===== config.mk =====
export PLATFORM = asap7
export DESIGN_NAME = imem_boot_ctrl
export DESIGN_NICKNAME = d
export VERILOG_FILES = /design/src/rtl/boot_pkg.sv /design/src/rtl/boot_word_packer.sv /design/src/rtl/imem_boot_ctrl.sv
export SDC_FILE = /design/constraint.sdc
export NUM_CORES = 1
export LEC_CHECK = 0
export BUFFER_PORTS_ARGS = -buffer_cell BUFx2_ASAP7_75t_R
export CAP_MARGIN = 20
export CORE_MARGIN = 1
export CORE_UTILIZATION = 53
export CORNER = TC
export CTS_BUF_LIST = BUFx4_ASAP7_75t_R BUFx8_ASAP7_75t_R
export DETAILED_ROUTE_END_ITERATION = 8
export PLACE_DENSITY = 0.77
export SLEW_MARGIN = 20
export SYNTH_ARGS = -nofsm -noshare
export SYNTH_HDL_FRONTEND = slang
export SYNTH_SLANG_ARGS = --single-unit

===== constraint.sdc =====
# times in ps, capacitances in fF
create_clock -name i_clk -period 455 [get_ports i_clk]
set_input_delay 68.25 -clock i_clk [delete_from_list [all_inputs] [get_ports i_clk]]
set_output_delay 68.25 -clock i_clk [all_outputs]
set_load 1 [all_outputs]

===== src/rtl/boot_pkg.sv =====
// Shared types for the UART instruction-memory boot loader.
package boot_pkg;

  typedef enum logic [2:0] {
    IDLE = 3'd0,
    LEN  = 3'd1,
    DATA = 3'd2,
    CSUM = 3'd3,
    DONE = 3'd4,
    ERR  = 3'd5
  } boot_state_e;

  // Debug classification of why a frame ended in ERR.
  typedef enum logic [1:0] {
    ERR_LEN   = 2'd0,
    ERR_TMO   = 2'd1,
    ERR_CSUM  = 2'd2,
    ERR_ABORT = 2'd3
  } boot_err_e;

  localparam logic [3:0] FULL_BMASK = 4'b1111;

  function automatic logic [7:0] csum_add(input logic [7:0] acc, input logic [7:0] b);
    return acc + b;
  endfunction

endpackage


===== src/rtl/boot_word_packer.sv =====
// Assembles received bytes into little-endian 32-bit words; word_ready_o
// pulses combinationally with the 4th byte so word_o includes that byte.
module boot_word_packer (
  input  logic        clk_i,
  input  logic        rst_ni,
  input  logic        clr_i,
  input  logic        byte_valid_i,
  input  logic [7:0]  byte_i,
  output logic [1:0]  byte_idx_o,
  output logic        word_ready_o,
  output logic [31:0] word_o
);

  logic [23:0] buf_q, buf_d;
  logic [1:0]  idx_q, idx_d;

  // Earlier bytes shift toward the LSB so the first byte ends up in [7:0].
  always_comb begin
    buf_d = buf_q;
    idx_d = idx_q;
    if (clr_i) begin
      buf_d = 24'd0;
      idx_d = 2'd0;
    end else if (byte_valid_i) begin
      buf_d = {byte_i, buf_q[23:8]};
      idx_d = idx_q + 2'd1;
    end else begin
      buf_d = buf_q;
      idx_d = idx_q;
    end
  end

  // Byte buffer and lane index registers.
  always_ff @(posedge clk_i or negedge rst_ni) begin
    if (!rst_ni) begin
      buf_q <= 24'd0;
      idx_q <= 2'd0;
    end else begin
      buf_q <= buf_d;
      idx_q <= idx_d;
    end
  end

  assign byte_idx_o   = idx_q;
  assign word_ready_o = byte_valid_i && !clr_i && (idx_q == 2'd3);
  assign word_o       = {byte_i, buf_q};

endmodule


===== src/rtl/imem_boot_ctrl.sv =====
// UART boot-load sequencer: frames length + words + checksum from the RX
// byte stream, writes words to instruction memory and gates CPU reset.
module imem_boot_ctrl import boot_pkg::*; #(
  parameter int unsigned       ADDR_W      = 32,
  parameter logic [ADDR_W-1:0] BASE_WADDR  = '0,
  parameter int unsigned       MAX_WORDS   = 2048,
  parameter int unsigned       TIMEOUT_CYC = 1000000
) (
  input  logic              i_clk,
  input  logic              i_reset,
  input  logic              i_boot_en,
  input  logic              i_rx_valid,
  input  logic [7:0]        i_rx_data,
  output logic              o_mem_wren,
  output logic [ADDR_W-1:0] o_mem_addr,
  output logic [31:0]       o_mem_wdata,
  output logic [3:0]        o_mem_bmask,
  output logic              o_cpu_hold,
  output logic              o_boot_done,
  output logic              o_boot_err,
  output logic [31:0]       o_word_cnt
);

  boot_state_e       state_q, state_d;
  logic              boot_en_q;
  logic [31:0]       len_q, len_d;
  logic [7:0]        sum_q, sum_d;
  logic [31:0]       tmr_q, tmr_d;
  logic              wren_q, wren_d;
  logic [ADDR_W-1:0] addr_q, addr_d;
  logic [31:0]       wdata_q, wdata_d;
  logic [3:0]        bmask_q;
  logic [31:0]       cnt_q, cnt_d;
  logic              hold_q, done_q, done_d, err_q;

  logic              start_s, accept_s, rise_s, tmr_run_s, tmo_s;
  logic [1:0]        pk_idx_s;
  logic              pk_ready_s;
  logic [31:0]       pk_word_s;

  boot_word_packer u_packer (
    .clk_i        (i_clk),
    .rst_ni       (i_reset),
    .clr_i        (start_s),
    .byte_valid_i (accept_s),
    .byte_i       (i_rx_data),
    .byte_idx_o   (pk_idx_s),
    .word_ready_o (pk_ready_s),
    .word_o       (pk_word_s)
  );

  // Byte acceptance, restart edge and inter-byte timeout qualification.
  always_comb begin
    accept_s  = i_rx_valid && i_boot_en && (state_q inside {LEN, DATA, CSUM});
    rise_s    = i_boot_en && !boot_en_q;
    tmr_run_s = ((state_q == LEN) && (pk_idx_s != 2'd0)) || (state_q == DATA) || (state_q == CSUM);
    tmo_s     = tmr_run_s && !accept_s && (tmr_q >= 32'(TIMEOUT_CYC - 1));
  end

  // Next-state, framing bookkeeping and write-register load.
  always_comb begin
    state_d = state_q;
    len_d   = len_q;
    sum_d   = sum_q;
    tmr_d   = (tmr_run_s && !accept_s) ? tmr_q + 32'd1 : 32'd0;
    wren_d  = 1'b0;
    addr_d  = addr_q;
    wdata_d = wdata_q;
    cnt_d   = cnt_q;
    done_d  = done_q;
    start_s = 1'b0;

    case (state_q)
      IDLE: begin
        if (i_boot_en) begin
          state_d = LEN;
          start_s = 1'b1;
        end else begin
          state_d = DONE;
        end
      end
      LEN: begin
        if (!i_boot_en) begin
          state_d = ERR;
        end else if (accept_s && pk_ready_s) begin
          len_d = pk_word_s;
          if (pk_word_s == 32'd0) begin
            state_d = CSUM;
          end else if (pk_word_s > 32'(MAX_WORDS)) begin
            state_d = ERR;
          end else begin
            state_d = DATA;
          end
        end else if (tmo_s) begin
          state_d = ERR;
        end else begin
          state_d = LEN;
        end
      end
      DATA: begin
        if (!i_boot_en) begin
          state_d = ERR;
        end else if (accept_s) begin
          sum_d = csum_add(sum_q, i_rx_data);
          if (pk_ready_s) begin
            wren_d  = 1'b1;
            addr_d  = BASE_WADDR + ADDR_W'(cnt_q);
            wdata_d = pk_word_s;
            cnt_d   = cnt_q + 32'd1;
            if ((cnt_q + 32'd1) == len_q) begin
              state_d = CSUM;
            end else begin
              state_d = DATA;
            end
          end else begin
            state_d = DATA;
          end
        end else if (tmo_s) begin
          state_d = ERR;
        end else begin
          state_d = DATA;
        end
      end
      CSUM: begin
        if (!i_boot_en) begin
          state_d = ERR;
        end else if (accept_s) begin
          if (csum_add(sum_q, i_rx_data) == 8'd0) begin
            state_d = DONE;
            done_d  = 1'b1;
          end else begin
            state_d = ERR;
          end
        end else if (tmo_s) begin
          state_d = ERR;
        end else begin
          state_d = CSUM;
        end
      end
      DONE, ERR: begin
        if (rise_s) begin
          state_d = LEN;
          start_s = 1'b1;
        end else begin
          state_d = state_q;
        end
      end
      default: begin
        state_d = IDLE;
      end
    endcase

    if (start_s) begin
      len_d  = 32'd0;
      sum_d  = 8'd0;
      tmr_d  = 32'd0;
      cnt_d  = 32'd0;
      done_d = 1'b0;
    end else begin
      done_d = done_d;
    end
  end

  // State, framing and registered output update.
  always_ff @(posedge i_clk or negedge i_reset) begin
    if (!i_reset) begin
      state_q   <= IDLE;
      boot_en_q <= 1'b0;
      len_q     <= 32'd0;
      sum_q     <= 8'd0;
      tmr_q     <= 32'd0;
      wren_q    <= 1'b0;
      addr_q    <= BASE_WADDR;
      wdata_q   <= 32'd0;
      bmask_q   <= 4'b0000;
      cnt_q     <= 32'd0;
      hold_q    <= 1'b1;
      done_q    <= 1'b0;
      err_q     <= 1'b0;
    end else begin
      state_q   <= state_d;
      boot_en_q <= i_boot_en;
      len_q     <= len_d;
      sum_q     <= sum_d;
      tmr_q     <= tmr_d;
      wren_q    <= wren_d;
      addr_q    <= addr_d;
      wdata_q   <= wdata_d;
      bmask_q   <= wren_d ? FULL_BMASK : 4'b0000;
      cnt_q     <= cnt_d;
      hold_q    <= (state_d != DONE);
      done_q    <= done_d;
      err_q     <= (state_d == ERR);
    end
  end

  assign o_mem_wren  = wren_q;
  assign o_mem_addr  = addr_q;
  assign o_mem_wdata = wdata_q;
  assign o_mem_bmask = bmask_q;
  assign o_cpu_hold  = hold_q;
  assign o_boot_done = done_q;
  assign o_boot_err  = err_q;
  assign o_word_cnt  = cnt_q;

endmodule

[After elaboration in Yosys (flattened, before gate mapping)]
Index checks and enable logic that the tools add are counted.
Storage, ports and cells
  bits in registers: 206
  input bits: 12
  output and inout bits: 104
Cells by class
  add/subtract/negate cells: 4
  order comparisons: 2
  equal/unequal tests: 9
  mux-type cells: 49
  reduce and logical (&&, ||, !) cells: 33
Operator list (number)
  2-to-1 mux 32 bit: 11
  adder 32 x 1 -> 32 bit (second input constant): 2
  2-to-1 mux 24 bit: 2
  2-to-1 mux 3 bit: 14
  == test 32 bit: 1
  greater-or-equal comparator 32 x 20 -> 1 bit (second input constant): 1
  > comparator 32 x 12 -> 1 bit (second input constant): 1
  zero test 32 bit: 1
  2-to-1 mux 8 bit: 4
  nonzero test 2 bit: 9
  one-hot mux 3 bit (5 select lines): 1
  2-to-1 mux 1 bit: 13
  AND reduction 4 bit: 3
  == test 3 bit (second input constant): 3
  logical AND 1 bit: 9
  adder 8 bit: 1
  zero test 8 bit: 1
  == test 3 x 2 -> 1 bit (second input constant): 2
  AND reduction 3 bit: 2
  2-to-1 mux 2 bit: 2
  2-to-1 mux 4 bit: 1
  == test 3 x 1 -> 1 bit (second input constant): 1
  zero test 1 bit: 3
  zero test 3 bit: 1
  other kinds (7): 8

[Depth between registers and ports, before layout]
Gate-level depths: netlist (run 1).
  word-level depth: 12
  mapped depth: 13

[Cells and area by module]
A second synthesis (run 1) with hierarchy kept.
Second synthesis, totals
  cell total of the unflattened synthesis: 1105
  area, all modules: 159.636 um2
By module, submodules not included
  imem_boot_ctrl: instances 1, cells an instance 980, area each 141.076 um2, sequential area each 66.718 um2
  boot_word_packer: instances 1, cells an instance 125, area each 18.560 um2, sequential area each 9.856 um2

[Least setup slack after synthesis (run 1)]
OpenSTA, ideal clock, no wires.
  kind: reg2reg
  start point: reg tmr_q[0]
  end point: reg tmr_q[31]
  library setup time: 20.0 ps
  arrival: 461.5 ps
  setup slack: -26.5 ps
  stages on the path, launching flop included: 9
  buffers on the path: 0
  clock period less this slack: 481.5 ps
  cell sequence: DFFASRHQNx1 OR5x1 OR5x1 OR3x2 OR3x1 OR4x1 OR5x1 OAI21x1 AND3x2
On the way
  word-level cells in the longest chain between the ends: 3
RTL lines
  start: declaration: RTL line imem_boot_ctrl.sv:28  | logic [31:0] tmr_q, tmr_d;
  start signal: assignment: RTL line imem_boot_ctrl.sv:185  | tmr_q <= tmr_d;
  adder 32 x 1 -> 32 bit: RTL line imem_boot_ctrl.sv:65  | tmr_d = (tmr_run_s && !accept_s) ? tmr_q + 32'd1 : 32'd0;
  2-to-1 mux 32 bit: RTL line imem_boot_ctrl.sv:65
  2-to-1 mux 32 bit: RTL line imem_boot_ctrl.sv:153  | if (start_s) begin
  named net tmr_d[31]: RTL line imem_boot_ctrl.sv:28
The timed path passes the listed nets, and every way through them passes these cells.
A chain may end at the register's enable or synchronous reset.

[Worst setup path after layout (run 1)]
  start point: reg cnt_q[6], in the netlist o_word_cnt[6]
  end point: reg state_q[0]
On the way
  word-level cells in the longest chain between the ends: 7
RTL lines
  start: declaration: RTL line imem_boot_ctrl.sv:33  | logic [31:0] cnt_q, cnt_d;
  start signal: assignment: RTL line imem_boot_ctrl.sv:190  | cnt_q <= cnt_d;
  adder 32 x 1 -> 32 bit: RTL line imem_boot_ctrl.sv:110  | if ((cnt_q + 32'd1) == len_q) begin
  == test 32 bit: RTL line imem_boot_ctrl.sv:110
  2-to-1 mux 1 bit: RTL line imem_boot_ctrl.sv:110
  2-to-1 mux 3 bit: RTL line imem_boot_ctrl.sv:105  | if (pk_ready_s) begin
  2-to-1 mux 3 bit: RTL line imem_boot_ctrl.sv:103  | end else if (accept_s) begin
  2-to-1 mux 3 bit: RTL line imem_boot_ctrl.sv:101  | if (!i_boot_en) begin
  one-hot mux 3 bit (5 select lines): RTL line imem_boot_ctrl.sv:73  | case (state_q)
  named net state_d[0]: RTL line imem_boot_ctrl.sv:24  | boot_state_e state_q, state_d;
  end signal: assignment: RTL line imem_boot_ctrl.sv:181  | state_q <= state_d;
  end: declaration: RTL line imem_boot_ctrl.sv:24
The timed path passes the listed nets, and every way through them passes these cells.

==> results of run 1 <==
==> sequential cells by signal, summed over array words and instances, names as in the netlist <==
name,count
len_q,32
o_mem_addr,32
o_mem_wdata,32
o_word_cnt,32
tmr_q,32
u_packer.buf_q,24
sum_q,8
state_q,3
u_packer.byte_idx_o,2
boot_en_q,1
o_boot_done,1
o_boot_err,1
o_cpu_hold,1
o_mem_bmask,1
==> worst max-delay path by stage <==
| stage | slack [ps] | end | start |
|---|---|---|---|
| 6_report | 21 | state_q[0]$_DFF_PN0_ | o_word_cnt[6]$_DFFE_PN0P_ |
| 2_1_floorplan | -24 | tmr_q[31]$_DFF_PN0_ | tmr_q[1]$_DFF_PN0_ |
| 3_5_place_dp | 28 | state_q[0]$_DFF_PN0_ | o_word_cnt[6]$_DFFE_PN0P_ |
| 4_1_cts | 25 | tmr_q[31]$_DFF_PN0_ | tmr_q[2]$_DFF_PN0_ |
| 3_3_place_gp | 31 | state_q[0]$_DFF_PN0_ | o_word_cnt[6]$_DFFE_PN0P_ |
| 5_1_grt | 16 | tmr_q[31]$_DFF_PN0_ | tmr_q[2]$_DFF_PN0_ |
==> kinds of logic after synthesis <==
kind of cell               Yosys count  share of synthesized area [%]
and+or+nand+nor                    336                           19.4
AOI/OAI and AO/OA                  267                           18.1
buffers and inverters              222                           7.38
DFF                                202                           48.5
xor gates and xnor gates            58                           5.89
adders and majority gates            8                          0.803
other                                1                         0.0277
==> worst reg2reg max path, stage delays in order (launching register included) <==
cell	delay [ps]
DFFASRHQNx1	70
OR3x1	43
OR3x1	69
OR4x1	54
XNOR2x2	32
AO221x1	32
OR5x1	49
OR5x1	47
OAI21x1	15
==> final cells by class <==
type / count / share of cell area, %
repair buffers: 171 / 7.40
flip-flops and latches: 202 / 41.3
multi-input cells: 669 / 37.6
well taps: 126 / 1.98
clock inverters: 3 / 0.0943
tie cells: 202 / 4.76
clock buffers: 38 / 3.23
inverters: 155 / 3.66
==> power breakdown <==
group          total (mW)  internal (mW)  switching [mW]
Sequential          0.403          0.372          0.0307
Clock               0.432          0.250           0.182
Combinational       0.261          0.126           0.135
Total                1.10          0.748           0.348
==> cells in the final DEF, fill, tap and decap left out, drive strengths merged <==
master,synthesis,final
OR5,11,11
MAJ,5,5
OA33,1,1
XOR2,17,17
OA22,1,1
OR4,26,26
FA,3,3
AOI21,8,8
TIEHI,1,202
AO221,4,4
NAND3,2,2
OR3,92,92
INV,155,158
XNOR2,41,41
AND3,51,51
OAI21,29,29
AND5,4,4
AO32,5,5
AND2,27,27
OAI22,11,11
OR2,22,22
DFFASRHQN,202,202
OA211,59,59
OA21,69,69
BUF,67,209
AO21,77,77
AO31,1,1
NOR2,17,17
AND4,15,15
NAND2,69,69
AO22,2,2
==> layer usage <==
| layer | up-vias | share of wire (%) | global-route usage (%) |
|---|---|---|---|
| M1 | 4165 | - | - |
| M2 | 6261 | 36 | 25.5 |
| M3 | 795 | 49 | 21.3 |
| M4 | 113 | 12 | 2.70 |
| M5 | 0 | 3.0 | 2.27 |
| M6 | 0 | 0 | 0 |
| M7 | - | 0 | 0 |
==> metrics by stage <==
stage	setup TNS, ps	hold WS (ps)
after global placement	0	57.3
after detailed placement	0	57.7
final	0	12.2
after global routing	0	6.96
after floorplan	-32.2	41.6
after CTS	0	10.5
==> reports/metrics.yaml, run 1 <==
routing:
  wirelength_um: 3230
  viasPerCell: 7.24
  wl_m4_um: 395
  wl_m3_um: 1570
  drc: 0
  wl_per_cell_um: 2.06
  ant_nets: 0
  drtPass1Iterations: 6
  vias: 11334
  wl_m2_um: 1170
  drt_iter0_drc: 321
global_route:
  overflow: 0
  grt_pass1_vias: 10128
  grt_max_degree: 96
  grt_pass1_wl_um: 5110
  grtUsageTotal_pct: 10.5
timing:
  rsz0062_at_grt: "false"
  report.final.slew_viol_count: 0
  postLayoutSetupSlackWorst_ps: 20.8
  finalHoldViolCount: 0
  tightest_slew_ps: 141
  fin_crit_ps: 434
  period_share_pct: 95.4
  fmax_ghz: 2.30
  setup-violations-final: 0
  slew_headroom_pct: 55.9
  finClkSkew_ps: 7.37
layout:
  multiInputGateArea_um2: 69.7
  design_area_um2: 185
  drive_above_1_share_pct: 31.7
  n_antenna_cell: 0
  n_fill_cell: 1565
  synthToLayoutAreaGrowth_pct: 17.4
  instances_no_fill: 1566
  nets: 1440
  fin_util_pct: 63.3
  regArea_um2: 76.6
setup_path:
  reg2reg_depth: 8
  rrSetupSlack_ps: 21
  cp_slowest_stage_delay_ps: 70
  critPathSlowestCell: "DFFASRHQNx1"
  end_kind: "flop"
  worstReg2RegEnd: "state_q[0]$_DFF_PN0_"
  path_buf_inv: 0
  crit_cells: 8
  worstSetupStartpointType: "flop"
  worst-path-max-fanout: 14
  worstSetupPathType: "reg2reg"
  arrival_ps: 508
  cp_top_family: "simple AND/OR/NAND/NOR gates"
  r2r-start: "o_word_cnt[6]$_DFFE_PN0P_"
  crit_chain: "OR3x1, OR3x1, OR4x1, XNOR2x2, AO221x1, OR5x1, OR5x1, OAI21x1"
  required_ps: 529
power_and_ir_drop:
  powerDensity_nw_per_um2: 5910
  totalPowerFinal_mw: 1.10
  max-vdd-ir-drop_mv: 2.12
  leakage_nw: 150
floorplanning:
  num_rows: 63
  ioPinCount: 116
  start_util_pct: 53.9
  die_area_um2: 371
  fp.coreArea_um2: 293
  die_h_um: 19.3
  die_width_um: 19.3
clock_network:
  root_buffer: "BUFx4"
  hold_buffers: 5
  numCtsBuffers: 24
  htreeDepth: 1
  cts_tree: "done"
  clk_latency_ps: 98
  post-cts-setup-buffer-count: 0
  post_cts_resized: 0
  clock-sinks: 202
  cts.path.max_buffers: 3
  clk_pin_slew_ps: 16
placed_design:
  place_area_um2: 179
  place_inst: 1520
  port-buffer-count: 115
  pre_cts_slack_ps: 27.5
  gp_congestion: 0.605
  dp.final_hpwl_um: 2330
synth:
  synth_top_cells_by_area: "DFFASRHQNx1 (48%), OR3x1 (5.0%), OA21x2 (4.5%)"
  avgSynthCellArea_um2: 0.144
  synthCells: 1094
  async_reset_ff_share_pct: 100
  netlist.area_leader.share_pct: 48.5
  ys_dominant_reg_cell: "DFFASRHQNx1"
  yosysTopAreaCell: "DFFASRHQNx1"
  yosys_warnings: 1
  ys_top_cells_by_count: "DFFASRHQNx1 (202), INVx1 (155), OR3x1 (91), AO21x1 (77)"
  ys_seq_area_share_pct: 48.5
  netlist_area_um2: 158
  ys_seq_elements: 202
  ys_types: 33
  synth.most_common_cell: "DFFASRHQNx1"
hold_path:
  hold_class: "in2async"
run_status:
  status: "completed"
job:
  maxCapViolCount: 0
No activity file was read; power rests on OpenSTA's default activity.
==> run 2: changes to the inputs <==
Settings changed: SYNTH_HIERARCHICAL from default to 1, SYNTH_MINIMUM_KEEP_SIZE from default to 0.
==> run 2 against run 1 <==
  * Sequential cell count stayed put
  * Combinational power is 29% lower
  * Clock skew is 0.095 ps higher
==> reports/metrics.yaml, run 2 <==
timing:
  report.final.slew_viol_count: 0  # unchanged
  whs_ps: 5.60  # was 12.2 ps
  final.setup.tns_ps: 0  # unchanged
  fmax_ghz: 2.20  # was 2.30 GHz
  rsz0062_at_grt: "true"  # was false
  finalHoldViolCount: 0  # unchanged
  postLayoutSetupSlackWorst_ps: 0.895  # was 20.8 ps
  tightest_slew_ps: 209  # was 141 ps
  slew_headroom_pct: 34.7  # was 55.9%
  period_share_pct: 99.8  # was 95.4%
  setup-violations-final: 0  # unchanged
  finClkSkew_ps: 7.47  # was 7.37 ps
  fin_crit_ps: 454  # was 434 ps
synth:
  synth.most_common_cell: "DFFASRHQNx1"  # unchanged
  yosysTopAreaCell: "DFFASRHQNx1"  # unchanged
  netlist_area_um2: 160  # was 158 um^2
  synth_top_cells_by_area: "DFFASRHQNx1 (48%), OA21x2 (5.3%), NAND2x1 (4.4%)"  # was DFFASRHQNx1 (48%), OR3x1 (5.0%), OA21x2 (4.5%)
  ys_seq_area_share_pct: 48.0  # was 48.5%
  yosys_warnings: 33  # was 1
  synthCells: 1105  # was 1,094
  ys_top_cells_by_count: "DFFASRHQNx1 (202), INVx1 (157), OA21x2 (83), BUFx2 (81), NAND2x1 (81)"  # was DFFASRHQNx1 (202), INVx1 (155), OR3x1 (91), AO21x1 (77)
  ys_dominant_reg_cell: "DFFASRHQNx1"  # unchanged
  ys_seq_elements: 202  # unchanged
  async_reset_ff_share_pct: 100  # unchanged
  netlist.area_leader.share_pct: 48.0  # was 48.5%
  avgSynthCellArea_um2: 0.144  # about the same
  ys_types: 36  # was 33
routing:
  wl_m3_um: 1640  # was 1570 um
  drc: 0  # unchanged
  viasPerCell: 7.13  # was 7.24
  ant_nets: 0  # unchanged
  drt_iter0_drc: 322  # was 321
  vias: 11284  # was 11,334
  wl_m2_um: 1170  # about the same
  wl_m4_um: 406  # was 395 um
  drtPass1Iterations: 5  # was 6
  wirelength_um: 3330  # was 3230 um
  maxUsedRoutingLayer: "M5"  # unchanged
  wl_per_cell_um: 2.11  # was 2.06 um
placed_design:
  gp_congestion: 0.598  # was 0.605
  dp.final_hpwl_um: 2430  # was 2330 um
  port-buffer-count: 115  # unchanged
  pre_cts_slack_ps: -14.9  # was 27.5 ps
run_status:
  status: "completed"  # unchanged
setup_path:
  end_kind: "flop"  # unchanged
  worst-path-max-fanout: 102  # was 14
  critPathSlowestCell: "DFFASRHQNx1"  # unchanged
  crit_chain: "NAND2x1, AND3x1, INVx11, OR4x1, INVx1, BUFx3, NAND2x1, INVx4, BUFx10, AND2x2, OR3x1, AND2x2"  # was OR3x1, OR3x1, OR4x1, XNOR2x2, AO221x1, OR5x1, OR5x1, OAI21x1
  cp_slowest_stage_delay_ps: 75  # was 70 ps
  r2r-start: "state_q[0]$_DFF_PN0_"  # was o_word_cnt[6]$_DFFE_PN0P_
  cp_top_family: "simple AND/OR/NAND/NOR gates"  # unchanged
  path_buf_inv: 5  # was 0
  cp-startpoint: "state_q[0]$_DFF_PN0_"  # was o_word_cnt[6]$_DFFE_PN0P_
  arrival_ps: 533  # was 508 ps
  required_ps: 534  # was 529 ps
  worstSetupPathType: "reg2reg"  # unchanged
  worstSetupStartpointType: "flop"  # unchanged
power_and_ir_drop:
  combPwrFrac_pct: 18.5  # was 23.8%
  clkPwrFrac_pct: 44.2  # was 39.4%
  swShare_pct: 32.2  # was 31.7%
  totalPowerFinal_mw: 1.00  # was 1.10 mW
  powerDensity_nw_per_um2: 5350  # was 5910 nW/um^2
  seq_power_share_pct: 37.2  # was 36.8%
  max-vdd-ir-drop_mv: 3.10  # was 2.12 mV
  intPower_uw: 679  # was 748 uW
  net-switching-power_uw: 322  # was 348 uW
  leakage_nw: 159  # was 150 nW
job:
  maxCapViolCount: 0  # unchanged
floorplanning:
  ioPinCount: 116  # unchanged
  fp.coreArea_um2: 294  # was 293 um^2
  die_h_um: 19.4  # was 19.3 um
  start_util_pct: 54.3  # was 53.9%
  die_area_um2: 375  # was 371 um^2
  die_width_um: 19.4  # was 19.3 um
  num_rows: 63  # unchanged
clock_network:
  cts_tree: "done"  # unchanged
  cts.path.max_buffers: 3  # unchanged
  numCtsBuffers: 25  # was 24
  clock-sinks: 202  # unchanged
  clk_latency_ps: 98  # about the same
  root_buffer: "BUFx4"  # unchanged
  htreeDepth: 1  # unchanged
  clk_pin_slew_ps: 16  # about the same
global_route:
  grt_max_degree: 103  # was 96
  grt_pass1_vias: 10157  # was 10,128
  grt_pass1_wl_um: 5220  # was 5110 um
  overflow: 0  # unchanged
  grtUsageTotal_pct: 10.8  # was 10.5%
layout:
  drive_above_1_share_pct: 33.3  # was 31.7%
  nets: 1452  # was 1,440
  synthToLayoutAreaGrowth_pct: 17.3  # was 17.4%
  fin_util_pct: 63.7  # was 63.3%
  layout_common_cells: "DFFASRHQNx1 (202), TIEHIx1 (202), INVx1 (156)"  # was DFFASRHQNx1 (202), TIEHIx1 (202), INVx1 (155)
  n_antenna_cell: 0  # unchanged
hold_path:
  hp-start: "i_rx_data[7]"
  hold_class: "in2reg"  # was in2async
-- run 2: area by class of cell --
cell class / count / area [um^2]
well taps: 126 / 3.67
inverters: 158 / 7.10
clock buffers: 38 / 5.99
clock inverters: 7 / 0.452
tie cells: 202 / 8.84
repair buffers: 191 / 15.5
multi-input cells: 658 / 69.1
flip-flops and latches: 202 / 76.6
fillers: 1615 / 107
-- run 2: worst paths after layout --
| check | to | slack [ps] | cells after the start |
|---|---|---|---|
| worst min register to register | o_mem_addr[24]$_DFFE_PN0P_ | 58 | 1 |
| worst min-delay path | len_q[31]$_DFFE_PN0P_ | 6 | 2 |
| min in group asynchronous | o_cpu_hold$_DFF_PN1_ | 12 | 4 |
| worst max register to register | o_word_cnt[1]$_DFFE_PN0P_ | 0.9 | 12 |
| max in group asynchronous | o_mem_addr[22]$_DFFE_PN0P_ | 337 | 5 |
| worst max-delay path | o_word_cnt[1]$_DFFE_PN0P_ | 0.9 | 12 |
-- run 2: per-stage QoR --
stage,std cells,instance area (um^2)
floorplan,1305,169
global placement,1530,180
detailed placement,1530,180
CTS,1580,187
global route,1582,187
finish,1582,187
-- run 2: worst register-to-register path: cells and delay by family, from the launching register on --
family / cells / stage delay, ps
buffers and inverters: 5 / 91
DFF: 1 / 75
and+or+nand+nor: 7 / 271
-- run 2: kinds of logic after synthesis --
logic type | Yosys count | synth area share [%]
adder cells (fa/ha/maj) | 10 | 0.913
flip-flops | 202 | 48.0
AND/OR/NAND/NOR | 312 | 18.1
XOR/XNOR | 56 | 5.63
AO/OA/AOI/OAI | 280 | 18.7
other | 2 | 0.0548
buffers and inverters | 243 | 8.70
-- run 2: what timing repair did --
item	4_1_cts	5_1_grt
setup buffers	0	2
gates resized for setup	2	2
endpoints found under the setup margin	1	2
pin swaps	0	7
hold buffers	5	0
endpoints found under the hold margin	38	0
-- run 2: power by group through the flow --
stage | sequential, mW | combinational [mW] | clock, mW
floorplan | 0.377 | 0.147 | 0
global placement | 0.380 | 0.182 | 0
detailed placement | 0.380 | 0.183 | 0
CTS | 0.373 | 0.184 | 0.446
global route | 0.374 | 0.195 | 0.463
finish | 0.373 | 0.186 | 0.443
-- run 2: layer usage --
layer | GRT usage, % | up-vias
M5 | 2.43 | 0
M6 | 0 | 0
M7 | 0 | -
M1 | - | 4139
M2 | 25.6 | 6268
M4 | 2.57 | 93
M3 | 22.1 | 784
